`src/rtl/rotate_seq_pkg.sv`:
```
// Shared types and constants for the rotating-message sequencer.
// Define ROTATE_SEQ_BLANK_EN to add a seventh, all-blank position to the rotation.
package rotate_seq_pkg;

  localparam int SEL_W = 3;
`ifdef ROTATE_SEQ_BLANK_EN
  localparam int NUM_POS = 7;
`else
  localparam int NUM_POS = 6;
`endif
  localparam int MAX_IDX = NUM_POS - 1;
  localparam logic [SEL_W-1:0] MAX_SEL = SEL_W'(MAX_IDX);

  typedef enum logic {
    RUN   = 1'b0,
    PAUSE = 1'b1
  } seq_state_e;

  // Modulo-NUM_POS step; backward=1 decrements with 0 wrapping to MAX_SEL.
  function automatic logic [SEL_W-1:0] next_pos(input logic [SEL_W-1:0] pos,
                                                 input logic backward);
    if (backward) begin
      return (pos == '0) ? MAX_SEL : pos - 1'b1;
    end
    return (pos == MAX_SEL) ? '0 : pos + 1'b1;
  endfunction

endpackage

```
`src/rtl/rotate_sequencer_if.sv`:
```
// Key inputs and rotation-select outputs of the rotate sequencer.
interface rotate_sequencer_if;
  import rotate_seq_pkg::*;

  logic             key_pause_n;
  logic             key_step_n;
  logic             key_dir_n;
  logic [SEL_W-1:0] rot_sel;
  logic             tick;
  logic             running;
  logic             dir;

  modport master (
    input  key_pause_n, key_step_n, key_dir_n,
    output rot_sel, tick, running, dir
  );

  modport slave (
    output key_pause_n, key_step_n, key_dir_n,
    input  rot_sel, tick, running, dir
  );

endinterface

```
`src/rtl/rotate_sequencer_key_debounce.sv`:
```
// Push-button conditioning: 2-flop synchronizer, stability debouncer and
// a one-cycle press pulse on the debounced high-to-low transition.
module key_debounce #(
  parameter int DEBOUNCE_CYCLES = 500000
) (
  input  logic CLOCK_50,
  input  logic resetn,
  input  logic key_n,
  output logic level,
  output logic press
);

  localparam int CNT_W = (DEBOUNCE_CYCLES < 2) ? 1 : $clog2(DEBOUNCE_CYCLES + 1);
  localparam logic [CNT_W-1:0] CNT_LAST = CNT_W'(DEBOUNCE_CYCLES - 1);

  logic             sync1;
  logic             sync2;
  logic [CNT_W-1:0] cnt;

  // The press pulse is registered on the same edge the level flips, so it
  // is seen by the action register exactly one edge later.
  always_ff @(posedge CLOCK_50 or negedge resetn) begin
    if (!resetn) begin
      sync1 <= 1'b1;
      sync2 <= 1'b1;
      level <= 1'b1;
      cnt   <= '0;
      press <= 1'b0;
    end else begin
      sync1 <= key_n;
      sync2 <= sync1;
      press <= 1'b0;
      if (sync2 != level) begin
        if (cnt == CNT_LAST) begin
          level <= sync2;
          cnt   <= '0;
          press <= ~sync2;
        end else begin
          cnt <= cnt + 1'b1;
        end
      end else begin
        cnt <= '0;
      end
    end
  end

endmodule

```
`src/rtl/rotate_sequencer.sv`:
```
// Timed, key-controlled rotation select for the 6-digit message display.
// Define ROTATE_SEQ_BLANK_EN to include the blank frame (select 6) in the rotation.
module rotate_sequencer
  import rotate_seq_pkg::*;
#(
  parameter int TICK_DIV        = 50000000,
  parameter int DEBOUNCE_CYCLES = 500000
) (
  input  logic                CLOCK_50,
  input  logic                resetn,
  rotate_sequencer_if.master  bus
);

  localparam int PRESC_W = $clog2(TICK_DIV);
  localparam logic [PRESC_W-1:0] PRESC_LAST = PRESC_W'(TICK_DIV - 1);

  seq_state_e         state_q, state_d;
  logic [PRESC_W-1:0] presc_q, presc_d;
  logic [SEL_W-1:0]   rot_sel_q, rot_sel_d;
  logic               tick_q, tick_d;
  logic               dir_q, dir_d;
  logic               wrap, advance;
  logic               pause_ev, step_ev, dir_ev;
  logic [2:0]         unused_level;

  key_debounce #(.DEBOUNCE_CYCLES(DEBOUNCE_CYCLES)) u_pause (
    .CLOCK_50 (CLOCK_50),
    .resetn   (resetn),
    .key_n    (bus.key_pause_n),
    .level    (unused_level[0]),
    .press    (pause_ev)
  );

  key_debounce #(.DEBOUNCE_CYCLES(DEBOUNCE_CYCLES)) u_step (
    .CLOCK_50 (CLOCK_50),
    .resetn   (resetn),
    .key_n    (bus.key_step_n),
    .level    (unused_level[1]),
    .press    (step_ev)
  );

  key_debounce #(.DEBOUNCE_CYCLES(DEBOUNCE_CYCLES)) u_dir (
    .CLOCK_50 (CLOCK_50),
    .resetn   (resetn),
    .key_n    (bus.key_dir_n),
    .level    (unused_level[2]),
    .press    (dir_ev)
  );

  always_ff @(posedge CLOCK_50 or negedge resetn) begin
    if (!resetn) begin
      state_q   <= RUN;
      presc_q   <= '0;
      rot_sel_q <= '0;
      tick_q    <= 1'b0;
      dir_q     <= 1'b0;
    end else begin
      state_q   <= state_d;
      presc_q   <= presc_d;
      rot_sel_q <= rot_sel_d;
      tick_q    <= tick_d;
      dir_q     <= dir_d;
    end
  end

  always_comb begin
    state_d = state_q;
    if (pause_ev) begin
      state_d = (state_q == RUN) ? PAUSE : RUN;
    end
  end

  // Direction is resolved before the advance so a coincident dir press
  // steers the same-cycle step or wrap.
  always_comb begin
    dir_d   = dir_q ^ dir_ev;
    wrap    = (state_q == RUN) && (presc_q == PRESC_LAST);
    advance = wrap || ((state_q == PAUSE) && step_ev);
    presc_d = '0;
    if ((state_q == RUN) && !wrap && !pause_ev) begin
      presc_d = presc_q + 1'b1;
    end
    rot_sel_d = advance ? next_pos(rot_sel_q, dir_d) : rot_sel_q;
    tick_d    = advance;
  end

  assign bus.rot_sel = rot_sel_q;
  assign bus.tick    = tick_q;
  assign bus.running = (state_q == RUN);
  assign bus.dir     = dir_q;

endmodule

```
`src/flat_wrapper.sv`:
```
// flat-port wrapper written by rule: the top's interface ports become plain ports
module rotate_sequencer_flat import rotate_seq_pkg::*;
#(
  parameter int TICK_DIV        = 50000000,
  parameter int DEBOUNCE_CYCLES = 500000
)
  (CLOCK_50, resetn, bus_key_pause_n, bus_key_step_n, bus_key_dir_n, bus_rot_sel, bus_tick, bus_running, bus_dir);
  rotate_sequencer_if bus_i ();
  input  logic CLOCK_50;
  input  logic resetn;
  input wire logic [$bits(bus_i.key_pause_n)-1:0] bus_key_pause_n;
  input wire logic [$bits(bus_i.key_step_n)-1:0] bus_key_step_n;
  input wire logic [$bits(bus_i.key_dir_n)-1:0] bus_key_dir_n;
  output wire logic [$bits(bus_i.rot_sel)-1:0] bus_rot_sel;
  output wire logic [$bits(bus_i.tick)-1:0] bus_tick;
  output wire logic [$bits(bus_i.running)-1:0] bus_running;
  output wire logic [$bits(bus_i.dir)-1:0] bus_dir;
  assign bus_i.key_pause_n = bus_key_pause_n;
  assign bus_i.key_step_n = bus_key_step_n;
  assign bus_i.key_dir_n = bus_key_dir_n;
  assign bus_rot_sel = bus_i.rot_sel;
  assign bus_tick = bus_i.tick;
  assign bus_running = bus_i.running;
  assign bus_dir = bus_i.dir;
  rotate_sequencer #(.TICK_DIV(TICK_DIV), .DEBOUNCE_CYCLES(DEBOUNCE_CYCLES)) u_core (.CLOCK_50(CLOCK_50), .resetn(resetn), .bus(bus_i));
endmodule
```
`config.mk`:
```
export PLATFORM = ihp-sg13g2
export DESIGN_NAME = rotate_sequencer_flat
export DESIGN_NICKNAME = d
export VERILOG_FILES = /design/src/rtl/rotate_seq_pkg.sv /design/src/rtl/rotate_sequencer_if.sv /design/src/rtl/rotate_sequencer_key_debounce.sv /design/src/rtl/rotate_sequencer.sv /design/src/flat_wrapper.sv
export SDC_FILE = /design/constraint.sdc
export NUM_CORES = 1
export LEC_CHECK = 0
export BUFFER_PORTS_ARGS = -buffer_cell sg13g2_buf_4
export CAP_MARGIN = 5
export CORE_MARGIN = 30
export CORE_UTILIZATION = 35
export CTS_CLUSTER_SIZE = 8
export DETAILED_ROUTE_END_ITERATION = 8
export PLACE_DENSITY = 0.61
export SETUP_SLACK_MARGIN = 0.15
export SLEW_MARGIN = 10
export SYNTH_ARGS = -nofsm -noshare
export SYNTH_HDL_FRONTEND = slang
export SYNTH_SLANG_ARGS = --single-unit
```
`constraint.sdc`:
```
create_clock -name CLOCK_50 -period 4.03 [get_ports CLOCK_50]
set_input_delay 0 -clock CLOCK_50 [delete_from_list [all_inputs] [get_ports CLOCK_50]]
set_output_delay 0 -clock CLOCK_50 [all_outputs]
set_load 0.1 [all_outputs]
```
After elaboration in Yosys (flattened, before gate mapping)
Cells that the tools add are included.

storage, ports and cells
  bits of input ports = 5
  register bits after elaboration = 101
  output and inout port bits = 6

operators by class
  add/sub/neg operators = 6
  bitwise logic cells = 5
  muxes and demuxes = 19
  equal/unequal tests = 8
  reduce and logical (&&, ||, !) cells = 11

operators by type and width
  kind                                                                 count
  19-bit 2-to-1 mux                                                    6
  19-bit by 1-bit adder with 19-bit output (second input constant)     3
  19-bit == test (second input constant)                               3
  26-bit by 1-bit adder with 26-bit output (second input constant)     1
  26-bit == test (second input constant)                               1
  26-bit 2-to-1 mux                                                    1
  3-bit 2-to-1 mux                                                     4
  1-bit 2-to-1 mux                                                     8
  2-bit AND reduction                                                  3
  1-bit logical AND                                                    4
  1-bit inverter                                                       4
  3-bit by 1-bit adder with 3-bit output (second input constant)       1
  3-bit == test (second input constant)                                1
  3-bit zero test                                                      1
  1-bit != test                                                        3
  3-bit by 1-bit subtractor with 3-bit output (second input constant)  1
  1-bit zero test                                                      2
  1-bit logical OR                                                     1
  1-bit XOR                                                            1

Logic depth before layout (Yosys ltp)
Gate-level depths: netlist (run 1).

  word-level depth = 6
  gate-level depth with buffers = 8
  depth with buffers taken out = 5

Modules after synthesis
From an unflattened synthesis (run 1), not the netlist that was laid out.

second synthesis, totals
  cell total of the unflattened synthesis = 512
  area total of the unflattened synthesis = 9177.2 µm²

by module, submodules not included
  module            instances  sequential area each (µm²)  cells each  area each (µm²)
  key_debounce      3          1126.7                      113         2063.0
  rotate_sequencer  1          1567.6                      173         2988.2

Least setup slack after synthesis (run 1)
No wires, ideal clock.

  kind = register to register
  from = reg u_core.presc_q[5]
  to = reg u_core.presc_q[12]
  path slack = 2.740 ns
  buffers on the path = 2
  library setup time = 0.118 ns
  stages on the path, launching flop included = 8
  data arrival time = 1.172 ns
  required time = 3.912 ns
  path through = dfrbpq_1 -> nand4_1 -> nor2_2 -> nand4_1 -> o21ai_1 -> buf_8 -> buf_16 -> nor2_2

between the ends
  longest elaborated chain between the ends = 6
  elaborated cells on any way between the ends = 7
  those cells by class = 1 x add/sub; 1 x eq/ne; 1 x mux; 4 x reduce/logical

ends and longest elaborated chain
  item                                                                                              line                    source
  start: declaration                                                                                rotate_sequencer.sv:18  logic [PRESC_W-1:0] presc_q, presc_d;
  start signal: assignment                                                                          rotate_sequencer.sv:59  presc_q <= presc_d;
  parallel branches: the longest is 5 deep, another holds 26-bit by 1-bit adder with 26-bit output  -
  26-bit 2-to-1 mux (*)                                                                             rotate_sequencer.sv:80  if ((state_q == RUN) && !wrap && !pause_ev) begin
  named net u_core.presc_d[12]                                                                      rotate_sequencer.sv:18

Mark *: on every way through the listed nets, which the timed path passes.
A chain may end at the register's enable or synchronous reset.

Final worst setup path (run 1)
  from = reg u_core.presc_q[0]
  to = reg u_core.presc_q[8]

Same word-level chain as after synthesis.

==> results.md, run 1 <==
- Worst R2R Start: u_core.presc_q[0]
- Maximum fanout encountered on the critical timing path: 8
- Final-report hold violation count: 0
- Total CTS buffers: 17
- Max-capacitance violation count: 0
- Number of antenna violations at the first check in global routing: 0
- Max rail drop VDD: 3.39 mV
- GRT Overall Usage: 3.51%
- Synthesis-to-finish area growth: 10.7%
- CTS root buf: buf_8
- Final Skew: 12.7 ps
- Most common cell after layout, fill and taps aside: dfrbpq_1
- Status: finished, violations left
- Combinational Power Share: 1.5%
- Number of optimization iterations in the first detailed-route pass: 4
- Share of total power consumed by net switching: 14.0%
- Count of buffers added by post-CTS timing repair for setup: 0
- Max-fanout violation count: 1
- Crit path launch type: flop
- Number of well taps: 0
- Number of standard-cell rows in the floorplan: 42
- Min Clock Period, post-route: 1730 ps
- Routed length on Metal3: 5210 um
- Class of the worst hold path: in2reg
- Share of cells above drive strength 1: 7.48%
- Predominant post-synthesis flop cell: dfrbpq_1
- Register-to-register setup slack: 2300 ps
- First-pass GRT wire length: 20500 um
- Most frequent cells in the layout: 101 x dfrbpq_1, 84 x nor2_1, 45 x xor2_1, 36 x xnor2_1
- Count of final max-slew check failures: 0
- Floorplan core area: 25300 sq um
- Maximum number of buffers from clock root to sink: 2
- Clock tree sinks: 101
- Cell-internal power: 1.98 mW
- Total overflow reported by the global router: 0
- Post_cts resized: 0
- CTS H-Tree Depth: 4
- Post-Synthesis Cells: 494
- Unrepaired setup endpoints after global routing: no
- CTS clock-pin slew for the worst setup and hold paths: 30 ps
- Routed Metal2 length: 6750 um
- Pwr/cell area: 232 nW/um^2
- Die boundary width: 220 um
- 1st-iter DRT viols: 128
- Worst Setup Path Type: reg2reg
- Clock network power share: 39.0%
- Syn Std Cell Area: 8940 sq um
- Kind of end point of the critical path: flop
- Initial Utilization: 35.4%
- Share of the yosys chip area belonging to registers: 55.3%
- Nets: 531
- Slew headroom: 82.5%
- Worst-Margin Slew: 439 ps
- TritonCTS clock tree: built
- Data arrival, critical path: 1910 ps
- Antenna diode count: 0
- Remaining number of nets flagged by the antenna check after routing: 0
- Number of setup violations in the final report: 0
- Detailed-route wire length: 12000 um
- Synthesis-stage register bit count: 101
- Number of remaining DRC errors: 0
- Violated checks: fanout limit
- Metal4 wire len: 80 um
- Die Footprint: 48300 sq um
- Vias in the first global route: 3503
- Hold Startpoint: bus_key_pause_n
- Sink of the worst hold path: u_core.u_pause.sync1
- Cts hold-fix bufs: 4
- Data required time of the critical path: 4210 ps
- Total Power: 2.30 mW
- Die height: 220 um
- Total number of vias: 3382
- Endpoint of the most critical register-to-register path: u_core.presc_q[8]
- Reg2reg path depth: 6
- Number of buffers added on ports: 10
- Number of cells traversed by the worst hold path: 3
- Psw: 321 uW
- Total number of yosys warnings: 1
- Post-detail-place hpwl: 8620 um
- Aggregate negative setup slack: 0 ps
- RD Place Congestion: 0.470
- Static leakage: 1010 nW
- Routed length per instance: 22.5 um
- Largest net degree at the start of global routing: 17
- Part of the power in registers: 59.5%
- Portion of the clock cycle consumed by the worst path in the final layout: 42.9%
- Number of I/O pins: 11
- Synth cell types: 32
- Net count of the mapped netlist: 499
- Synthesized area per cell: 18.1 sq um
- Ratio of routed vias to standard cells: 6.32
- Highest clock rate: 578 MHz
- Insertion delay of the later-clocked pin in the worst-skew pair: 300 ps
- Tightest hold margin: 192 ps
## layer usage
metal   share of wire, %  GRT usage [%]  up-vias
Metal1                 -              -     1798
Metal2                56           8.56     1552
Metal3                43           5.74       32
Metal4              0.66              0        0
Metal5                 0              0        -
## worst max-delay path by stage
stage	cells after the start	slack (ps)	start	end
detailed placement	6	2290	u_core.presc_q[0]	u_core.presc_q[9]
floorplan	7	2740	u_core.presc_q[5]	u_core.presc_q[12]
global placement	6	2350	u_core.presc_q[0]	u_core.presc_q[9]
global route	6	2080	u_core.presc_q[0]	u_core.presc_q[14]
CTS	6	2270	u_core.presc_q[0]	u_core.presc_q[9]
finish	6	2300	u_core.presc_q[0]	u_core.presc_q[8]
## critical path: stages, from the launching register on
cell      delay [ps]
dfrbpq_1         230
nand3_1          270
nor2_2           110
nand4_1          250
o21ai_1          430
buf_1            260
nor2_1            70
## power groups by stage
| stage | clock [mW] | combinational [mW] | sequential, mW |
|---|---|---|---|
| 5_1_grt | 0.954 | 0.0378 | 1.37 |
| 3_5_place_dp | 0 | 0.0317 | 1.38 |
| 4_1_cts | 0.916 | 0.0345 | 1.37 |
| 2_1_floorplan | 0 | 0.0128 | 1.38 |
| 6_report | 0.897 | 0.0335 | 1.37 |
| 3_3_place_gp | 0 | 0.0311 | 1.38 |
## registers in the layout, summed over array words and instances, names as in the netlist
| signal | cells |
|---|---|
| u_core.state_q | 1 |
| u_core.u_dir.press | 1 |
| u_core.u_step.sync2 | 1 |
| u_core.u_dir.sync1 | 1 |
| u_core.u_pause.sync2 | 1 |
| u_core.u_step.sync1 | 1 |
| u_core.u_dir.level | 1 |
| u_core.u_step.cnt | 19 |
| u_core.bus.rot_sel | 3 |
| u_core.presc_q | 26 |
| u_core.u_pause.cnt | 19 |
| u_core.u_step.press | 1 |
| u_core.bus.tick | 1 |
| u_core.u_step.level | 1 |
| u_core.u_pause.sync1 | 1 |
| u_core.u_dir.cnt | 19 |
| u_core.u_dir.sync2 | 1 |
| u_core.u_pause.press | 1 |
| u_core.bus.dir | 1 |
| u_core.u_pause.level | 1 |
## cells by family after synthesis
family,Yosys count,share of synthesized area (%)
compound gates,18,2.07
xor+xnor,81,13.1
buf+inv,46,4.00
flops,101,55.3
mux,2,0.406
simple gates,246,25.1
## metrics by stage
step                std cells  setup WS [ps]  utilization (%)  area, sq um
floorplan                 494           2740                -         8940
global placement          503           2350             35.7         9020
detailed placement        503           2290             35.7         9020
CTS                       535           2270             39.1         9900
global route              535           2080             39.1         9900
finish                    535           2300             39.1         9900
## synthesized netlist by cell type, drive strengths merged (8+ instances only)
master    n  share of area (%)
dfrbpq  101                 55
nand4    30                3.7
nor2     94                8.0
buf      27                2.8
inv      19                1.2
xor2     45                7.3
and2      8               0.81
nand2    28                2.3
nor3     14                1.4
xnor2    36                5.8
and4      8                1.3
nor4     14                1.9
nand3    23                2.3
## area by class of cell
type | instances | area (sq um)
Sequential cell | 101 | 4950
Clock inverter | 11 | 59.9
Fill cell | 1550 | 15400
Clock buffer | 17 | 749
Inverter | 19 | 103
Multi-Input combinational cell | 347 | 3640
Timing Repair Buffer | 40 | 399
(Power assumes the default switching activity.)
==> inputs of run 2 (changes only) <==
clock period = 1.6 ns   (was 4.03 ns; I/O delays follow)
==> run 2 against run 1 <==
The run still ends with fanout limit unresolved. Combinational power rose to 2.5 times the previous value. Die area stayed put. Utilization is 0.36 points higher. Count of clock-buffer cells in the layout unchanged. Largest power group unchanged. Critical path depth grew 1. Wire length is 0.45% higher. First-iteration DRC count down 8.6%. Power grew to 2.5 times the previous value. Clock power up 150%. Final cell count grew 1.9%.
==> results.md, run 2 (synthesis results as in run 1) <==
- Status: finished, violations left
- Violated checks: fanout limit
- Final Skew: 6.30 ps
- Final-report hold violation count: 0
- Portion of the clock cycle consumed by the worst path in the final layout: 84.1%
- Worst R2R Start: u_core.presc_q[3]
- Min Clock Period, post-route: 1350 ps
- TritonCTS clock tree: built
- Total overflow reported by the global router: 0
- Crit path launch type: flop
- Post-detail-place hpwl: 8850 um
- Worst Setup Path Type: reg2reg
- Data required time of the critical path: 1780 ps
- Number of antenna violations at the first check in global routing: 0
- Max-capacitance violation count: 0
- Nets: 541
- GRT Overall Usage: 3.48%
- Antenna diode count: 0
- Ratio of routed vias to standard cells: 6.13
- Number of setup violations in the final report: 0
- CTS H-Tree Depth: 4
- Number of I/O pins: 11
- Most frequent cells in the layout: 101 x dfrbpq_1, 84 x nor2_1, 45 x xor2_1, 36 x xnor2_1, 34 x buf_1
- Worst-Margin Slew: 362 ps
- Remaining number of nets flagged by the antenna check after routing: 0
- Die height: 220 um
- Detailed-route wire length: 12100 um
- 1st-iter DRT viols: 117
- Worst Setup Slack, final: 255 ps
- Vias in the first global route: 3465
- Maximum number of buffers from clock root to sink: 2
- Number of optimization iterations in the first detailed-route pass: 4
- Clock tree sinks: 101
- First-pass GRT wire length: 20200 um
- RD Place Congestion: 0.470
- Cell repeated most along the worst path: nand4_1
- Floorplan core area: 25300 sq um
- Slew headroom: 85.6%
- Maximum fanout encountered on the critical timing path: 8
- Die boundary width: 220 um
- Total number of vias: 3342
- Max-fanout violation count: 1
- Aggregate negative setup slack: 0 ps
- CP bufs+invs: 2
- Pwr/cell area: 577 nW/um^2
- Number of buffers added on ports: 10
- Routed length per instance: 22.2 um
- Register-to-register setup slack: 250 ps
- Most common cell after layout, fill and taps aside: dfrbpq_1
- Highest clock rate: 743 MHz
- CP Cell Sequence: nand4_1 > buf_4 > nor3_1 > buf_1 > nand4_1 > xor2_1 > nor2_2
- Worst path max stage delay: 220 ps
- Top register by number of flip-flops: u_core.presc_q
- Post-placement worst setup slack: 228 ps
- Gate family responsible for the most delay along the worst path: simple AND/OR/NAND/NOR gates
- Start point of the critical path: u_core.presc_q[3]
- Flip-flop count of the largest register, all copies and words added: 26
- Number of remaining DRC errors: 0
- Static leakage: 1010 nW
- Unrepaired setup endpoints after global routing: no
- Synthesis-to-finish area growth: 11.7%
- Die Footprint: 48300 sq um
- Share of cells above drive strength 1: 8.07%
- Number of well taps: 0
- Total CTS buffers: 17
- Initial Utilization: 35.4%
- Critical-path cell with the highest stage delay: dfrbpq_1
- Largest net degree at the start of global routing: 17
- Kind of end point of the critical path: flop
- CTS clock-pin slew for the worst setup and hold paths: 30 ps
- Class of the worst hold path: in2async
- Number of standard-cell rows in the floorplan: 42
- Max rail drop VDD: 9.69 mV
- Utilization after layout: 39.5%
- CTS root buf: buf_8
- Total Power: 5.77 mW
- Insertion delay of the later-clocked pin in the worst-skew pair: 300 ps
- Count of final max-slew check failures: 0
- Data arrival, critical path: 1520 ps
-- run 2: cell count changes in the layout (fill, tap and decap cells not counted), sizes merged --
| cell | before | now |
|---|---|---|
| buf | 53 | 64 |
| dlygate4sd3 | 4 | 3 |
-- run 2: worst reg2reg max path: cells and delay by family, from the launching register on --
family	cells	stage delay (ps)
simple gates	4	540
buf+inv	2	320
flops	1	220
xor+xnor	1	140
-- run 2: worst paths after layout --
check	cells past startpoint	end
min reg2reg	0	u_core.u_step.sync2
max	7	u_core.presc_q[22]
max in group asynchronous	3	u_core.presc_q[0]
min	2	u_core.u_dir.cnt[14]
min in group CLOCK_50	3	u_core.u_step.sync1
max reg2reg	7	u_core.presc_q[22]
-- run 2: area by class of cell --
| cell class | count | area (sq um) |
|---|---|---|
| fillers | 1543 | 15300 |
| flip-flops and latches | 101 | 4950 |
| multi-input cells | 347 | 3650 |
| clock buffers | 17 | 749 |
| repair buffers | 50 | 479 |
| inverters | 19 | 103 |
| clock inverters | 11 | 59.9 |
-- run 2: through the flow --
stage / hold WS (ps) / cell area, sq um / instances
floorplan: 50.8 / 8940 / 494
CTS: 65.7 / 9950 / 543
finish: 61.8 / 9990 / 545
global placement: 121 / 9090 / 512
global route: 78.2 / 9990 / 545
detailed placement: 123 / 9090 / 512
-- run 2: power by group --
group	internal (mW)	total [mW]	switching (mW)
clock network	1.52	2.24	0.722
registers	3.43	3.45	0.0162
logic	0.0290	0.0841	0.0551
-- run 2: repair_timing --
item | 4_1_cts | 5_1_grt
setup endpoints to repair | 0 | 20
hold buffers | 3 | 0
setup buffers | 0 | 2
resized for setup | 0 | 2
endpoints found under the hold margin | 3 | 0
-- run 2: metal layers --
layer,wire (um),track usage [%],vias up
Metal3,5170,5.56,22
Metal5,0,0,-
Metal2,6800,8.68,1485
Metal1,-,-,1835
Metal4,125,0,0
